<file path="config.mk">
export PLATFORM = ihp-sg13g2
export DESIGN_NAME = mem_access_unit
export DESIGN_NICKNAME = d
export VERILOG_FILES = /design/src/rtl/mem_access_unit.sv
export SDC_FILE = /design/constraint.sdc
export NUM_CORES = 1
export LEC_CHECK = 0
export BUFFER_PORTS_ARGS = -buffer_cell sg13g2_buf_2
export CORE_UTILIZATION = 52
export DETAILED_ROUTE_END_ITERATION = 7
export PLACE_DENSITY = 0.84
export SLEW_MARGIN = 10
export SYNTH_ARGS = -nofsm -noshare
export SYNTH_HDL_FRONTEND = slang
export SYNTH_SLANG_ARGS = --single-unit
</file>
<file path="constraint.sdc">
create_clock -name clk_100 -period 1.8 [get_ports clk_100]
set_clock_uncertainty 0.2 [all_clocks]
set_input_delay 0.27 -clock clk_100 [delete_from_list [all_inputs] [get_ports clk_100]]
set_output_delay 0.27 -clock clk_100 [all_outputs]
set_load 0.02 [all_outputs]
</file>
<file path="src/rtl/mem_access_unit.sv">
// mem_access_unit: sequenced memory-bus master serialising fetch, read and write requests
// with hit/timeout completion, IR/MDR capture and a sticky timeout error flag.
module mem_access_unit #(
    parameter int DATA_W  = 16,
    parameter int ADDR_W  = 16,
    parameter int TIMEOUT = 15,
    parameter int CNT_W   = 8
) (
    input  logic              clk_100,
    input  logic              rst,
    input  logic              req_fetch,
    input  logic              req_read,
    input  logic              req_write,
    input  logic [ADDR_W-1:0] pc_addr,
    input  logic [ADDR_W-1:0] mar_addr,
    input  logic [DATA_W-1:0] mdr_wdata,
    input  logic              err_clr,
    output logic [ADDR_W-1:0] address_out,
    output logic [DATA_W-1:0] memory_out,
    output logic              memory_write_en,
    input  logic [DATA_W-1:0] memory_in,
    input  logic              hit,
    output logic [DATA_W-1:0] ir_out,
    output logic [DATA_W-1:0] mdr_rdata,
    output logic              busy,
    output logic              done,
    output logic              err
);
    typedef enum logic [1:0] {IDLE, FETCH, READ, WRITE} state_t;
    state_t            state, state_nx;
    logic [CNT_W-1:0]  cnt, cnt_nx;
    logic [ADDR_W-1:0] addr_nx;
    logic [DATA_W-1:0] mem_nx, ir_nx, mdr_nx;
    logic              we_nx, busy_nx, done_nx, err_nx, last;
    // address_out/memory_out double as the latched address and write data while busy
    always_comb begin
        state_nx = state;
        cnt_nx   = cnt;
        addr_nx  = address_out;
        mem_nx   = memory_out;
        we_nx    = memory_write_en;
        busy_nx  = busy;
        done_nx  = 1'b0;
        err_nx   = err & ~err_clr;
        ir_nx    = ir_out;
        mdr_nx   = mdr_rdata;
        last     = cnt == CNT_W'(TIMEOUT - 1);
        if (state == IDLE) begin
            if (req_write || req_read || req_fetch) begin
                state_nx = req_write ? WRITE : req_read ? READ : FETCH;
                addr_nx  = req_fetch && !req_write && !req_read ? pc_addr : mar_addr;
                mem_nx   = req_write ? mdr_wdata : '0;
                we_nx    = req_write;
                busy_nx  = 1'b1;
                cnt_nx   = '0;
            end
        end else if (hit || last) begin
            state_nx = IDLE;
            addr_nx  = '0;
            mem_nx   = '0;
            we_nx    = 1'b0;
            busy_nx  = 1'b0;
            done_nx  = 1'b1;
            ir_nx    = hit && state == FETCH ? memory_in : ir_out;
            mdr_nx   = hit && state == READ ? memory_in : mdr_rdata;
            err_nx   = hit ? err_nx : 1'b1;
        end else begin
            cnt_nx = &cnt ? cnt : cnt + 1'b1;
        end
    end
    always_ff @(posedge clk_100) begin
        if (rst) begin
            state           <= IDLE;
            cnt             <= '0;
            address_out     <= '0;
            memory_out      <= '0;
            memory_write_en <= 1'b0;
            busy            <= 1'b0;
            done            <= 1'b0;
            err             <= 1'b0;
            ir_out          <= '0;
            mdr_rdata       <= '0;
        end else begin
            state           <= state_nx;
            cnt             <= cnt_nx;
            address_out     <= addr_nx;
            memory_out      <= mem_nx;
            memory_write_en <= we_nx;
            busy            <= busy_nx;
            done            <= done_nx;
            err             <= err_nx;
            ir_out          <= ir_nx;
            mdr_rdata       <= mdr_nx;
        end
    end
endmodule

</file>
* Yosys cells after proc, flatten, opt, wreduce, memory -nomap -nowiden
Cells that the tools add are included.
** Storage, ports and cells
- Register bits :: 78
- Input port bits :: 71
- Output and inout port bits :: 68
** Operators by class
- Add/subtract/negate cells :: 1
- Eq/ne operators :: 6
- Multiplexer cells :: 25
- Bitwise operators :: 3
- Reduce and logical (&&, ||, !) cells :: 17
** Operator list (number)
- two-way mux 16 bit :: 7
- two-way mux 8 bit :: 4
- two-way mux 2 bit :: 5
- two-way mux 1 bit :: 9
- AND reduction 3 bit :: 3
- adder 8 x 1 -> 8 bit (second input constant) :: 1
- equality test 8 x 4 -> 1 bit (second input constant) :: 1
- AND reduction 8 bit :: 1
- logical AND 1 bit :: 4
- inequality test 2 bit (second input constant) :: 2
- logical OR 1 bit :: 3
- equality test 2 x 1 -> 1 bit (second input constant) :: 1
- equality test 2 bit (second input constant) :: 1
- logical NOT 1 bit :: 2
- logical NOT 2 bit :: 1
- inequality test 2 x 1 -> 1 bit (second input constant) :: 1
- NOT 1 bit :: 2
- AND reduction 2 bit :: 1
- nonzero test 2 bit :: 1
- OR reduction 2 bit :: 1
- bitwise AND 1 bit :: 1

* Longest topological paths before layout
- Depth after elaboration :: 6
- Mapped depth :: 6

* Least setup slack after synthesis
Ideal clock, no wire load.
- Path type :: flip-flop to flip-flop
- Start point :: reg state[1]
- End point :: reg cnt[3]
- Arrival :: 929 ps
- Data required time :: 1478 ps
- Slack :: 549 ps
- Cell stages (with the launch flop) :: 7
- Period minus slack after synthesis :: 1251 ps
- Cell sequence :: dfrbpq_1 > or2_1 > buf_2 > nand4_1 > buf_2 > nor3_1 > mux2_1
** On the way
- Longest elaborated chain between the ends :: 3
** RTL lines
- start: declaration :: RTL line 30 : state_t state, state_nx;
- start signal: assignment :: RTL line 84 : state <= state_nx;
- logical NOT 2 bit * :: RTL line 48 : if (state == IDLE) begin
- inequality test 2 bit (no source line) or inequality test 2 x 1 -> 1 bit (tied branches)
- AND reduction 3 bit (no source line)
- end signal: assignment :: RTL line 85 : cnt <= cnt_nx;
- end: declaration :: RTL line 31 : logic [CNT_W-1:0] cnt, cnt_nx;
Mark *: on every way between the ends. The rest lies on a longest branch, timed or not.
A chain may end at the register's enable or synchronous reset.

* Final worst setup path
- Start point :: in req_write
- End point :: reg memory_out[14]
** On the way
- Longest elaborated chain between the ends :: 4
** RTL lines
- start: declaration :: RTL line 13 : input logic req_write,
- logical OR 1 bit (2 in a row) :: RTL line 49 : if (req_write || req_read || req_fetch) begin
- inequality test 2 x 1 -> 1 bit (no source line)
- AND reduction 2 bit (no source line)
- end signal: assignment :: RTL line 87 : memory_out <= mem_nx;
- end: declaration :: RTL line 19 : output logic [DATA_W-1:0] memory_out,
Parallel ways exist; a longest one is shown, timed or not. The select of a mux whose other input is x is not followed.

==> results.env <==
FINAL_WEIGHTED_CONGESTION_OF_ROUTABILITY_DRIVEN_GLOBAL_PLACEMENT=0.575
REPORT.FINAL.SLEW_VIOL_COUNT=0
START_UTIL_PCT=53.5
CRITPATHKIND='in -> reg'
HPWL_UM=12600
YOSYSMOSTFREQUENTCELL='nand2_1'
TRITONCTS_NUM_SINKS=78
POSTSYNTHREGISTERBITS=78
MAX_CLOCK_FREQ_MHz=652
SYNTH.YOSYS.SEQ_AREA_SHARE_PCT=54.2
CTS.HTREE.LEVELS=4
MAX_SLEW_MARGIN_PCT=86.6
CRITPATHARRIVALTIME_PS=1520
COMBPWRFRAC_PCT=12.5
COREAREA_MM2=0.0132
ANTENNA_FOUND_INITIAL=0
SYNTHXORXNORAREAFRAC_PCT=0
VIAS_PER_CELL=5.58
SHARE_OF_THE_SYNTHESIZED_AREA_IN_THE_TOP_CELL_TYPE_PCT=54.2
VIOLATIONS='max-fanout violations'
CTS_TREE='built'
TOP_LEVEL_PORTS=139
YOSYS.AREA_SHARE.SIMPLE_PCT=21.0
YOSYS_MOST_USED_DFF='dfrbpq_1'
OUTCOME='finished with violations'
FINAL-SETUP-VIOL-COUNT=0
SYNTH_TOP_CELLS_BY_COUNT='nand2_1, dfrbpq_1, a21oi_1, o21ai_1, inv_1'
ROUTED-VIA-COUNT=3992
SHARE_OF_THE_SYNTHESIZED_AREA_IN_COMPOUND_GATES_AO_OA_AOI_OAI_PCT=18.0
P_LEAK_uW=0.273
CTS_ROOT_BUFFER='buf_4'
MAXCAPVIOLATIONS=0
CP_MAX_FO=8
MULTI_INPUT_GATE_AREA_MM2=0.00277
VIAS_IN_THE_FIRST_GLOBAL_ROUTE=4042
INTERNAL-POWER_uW=3360
FINAL-SEQ-AREA_MM2=0.00382
SYNTH_TOP_AREA_CELL='dfrbpq_1'
HOLD_CLASS='in -> reg'
SWSHARE_PCT=18.9
DRIVE_GT1_SHARE_PCT=22.9
ROUTED_WL_UM=16800
WIRE_PER_INST_UM=23.5
DESIGN_POWER_TOTAL_uW=4150
DR.FIRST_ITER.DRC_COUNT=210
PORT-BUFFER-COUNT=138
GRT_START_MAX_NET_PINS=17
PWR_DENSITY_CELL_mW_PER_MM2=421
DIE_W_UM=151
GROUTE.USAGE.OVERALL_PCT=9.90
SYN-MEAN-INSTANCE-AREA_UM2=16.2
SWITCHINGPOWER_uW=785
GLOBAL_ROUTE_WIRE_LENGTH_BEFORE_REPAIR_UM=26300
WORST_SETUP_PATH_END_KIND='flip-flop'
SHARE_SEQ_OF_TOTAL_POWER_PCT=60.6
CP-START-KIND='input pin'
CLK_TRANSITION_REPORTED_PATHS_PS=40
CTS_BUFFERS=17
TIMING.FINAL.CRIT_SHARE_PCT=85.2
NET_TOTAL_IN_THE_FINAL_LAYOUT=786
SYN-INSTANCE-COUNT=436
FANOUT_VIOLATIONS=1
ANTENNA-DIODE-COUNT=0
CTSRESIZECOUNT=0
GRT_OVERFLOW=0
SETUP-TNS-FINAL_PS=0
FILLCELLCOUNT=586
CLOCKBUFFERDEPTH=2
FINAL.MIN_CLOCK_PERIOD_PS=1530
AREA_GROWTH_FROM_SYNTHESIS_TO_LAYOUT_PCT=39.6
WORST-SLEW-PIN-TRANSITION_PS=337
NETLIST_TOP_CELLS_AREA='dfrbpq_1, a21oi_1, nand2_1, o21ai_1, a221oi_1'
DRCVIOLATIONCOUNT=0
CLK-INSERTION-DELAY-LATE_PS=330
FP-ROW-COUNT=30
YOSYSWARNINGS=1
IR_DROP_uV=6210
FINALHOLDVIOLATIONS=0
DIEAREA_MM2=0.0229
WORST-ENDPOINT-REQUIRED_PS=1780
DRTANTENNAVIOLNETS=0
SYNTH_COMB_AREA_LEADER='simple AND/OR/NAND/NOR gates'
GRT_SETUP_UNREPAIRED='false'
PWR-SHARE-CLK_PCT=26.9
NETLIST-CELL-TYPE-COUNT=31
DIE_H_UM=151
DR.PASS1.ITERS=5
TAPCELL.INSERTED=0
SUMMED_INSTANCE_AREA_OF_THE_SYNTHESIZED_NETLIST_MM2=0.00705
SYNTH.MUX.AREA_FRACTION_PCT=0.257
-- power by group through the flow --
stage	Combinational [µW]	Sequential [µW]	Clock [µW]
floorplan	229	2580	0
global placement	446	2540	0
detailed placement	459	2540	0
CTS	508	2510	1130
global route	568	2520	1210
finish	517	2510	1120
-- metrics by stage --
stage	cells	utilization, %	area (µm²)	hold slack (ps)	worst slack [ps]
2_1_floorplan	513	-	7610	104	549
3_3_place_gp	661	67.3	8870	73.4	361
3_5_place_dp	661	67.3	8870	75.4	318
4_1_cts	715	74.7	9840	7.43	275
5_1_grt	715	74.7	9840	8.95	168
6_report	715	74.7	9840	21.2	267
-- layout make-up --
cell class,instances,area share [%]
tie,78,5.75
clock buffer,17,3.98
multi-input combinational,297,28.1
timing repair buffer,217,21.8
inverter,26,1.44
sequential,78,38.8
clock inverter,2,0.111
-- what timing repair did --
item,CTS,global route
setup buffers,0,0
hold endpoints to repair,51,0
hold buffers,35,0
-- flip-flops by register name (all words and copies together), names as in the netlist --
name and cells:
address_out 16, ir_out 16, mdr_rdata 16, memory_out 16, cnt 8, state 2, busy 1, done 1
err 1, memory_write_en 1
-- kinds of logic (layout without fill, tap and decap cells) --
group | Yosys count | in the layout
DFF | 78 | 78
other | 1 | 78
buffers and inverters | 60 | 262
and+or+nand+nor | 167 | 167
muxes | 1 | 1
AOI/OAI and AO/OA | 129 | 129
-- worst paths after layout --
check | slack [ps] | cells past startpoint | end | start
worst min register to register | 80 | 2 | memory_out[3] | memory_out[3]
worst max-delay path | 270 | 7 | memory_out[14] | req_write
worst max register to register | 300 | 5 | address_out[6] | cnt[3]
worst min-delay path | 20 | 5 | address_out[4] | mar_addr[4]
-- worst max-delay path, cell delays in order --
cell	delay, ps
dlygate4sd3_1	360
buf_2	100
or3_1	180
nor2_2	150
buf_1	210
a221oi_1	80
nor3_1	160
-- metal layers --
layer / GRT usage [%] / vias up / routed length [µm]
Metal4: 0.473 / 4 / 716
Metal5: 0 / - / 21
Metal1: - / 2062 / -
Metal2: 25.3 / 1808 / 8530
Metal3: 15.1 / 118 / 7510
-- cells in the final DEF (no fill, tap or decap), types with 3 or more instances in the layout --
cell,instances
nor2_1,8
tiehi,78
a221oi_1,17
nor3_1,23
nand2_1,86
nor2_2,4
inv_1,28
or4_1,3
a21oi_1,69
nand3_1,5
dfrbpq_1,78
and2_1,4
o21ai_1,41
and3_1,18
dlygate4sd3_1,35
buf_2,139
buf_1,43
buf_8,16
nand4_1,4
Power figures use the tool's default switching activity.
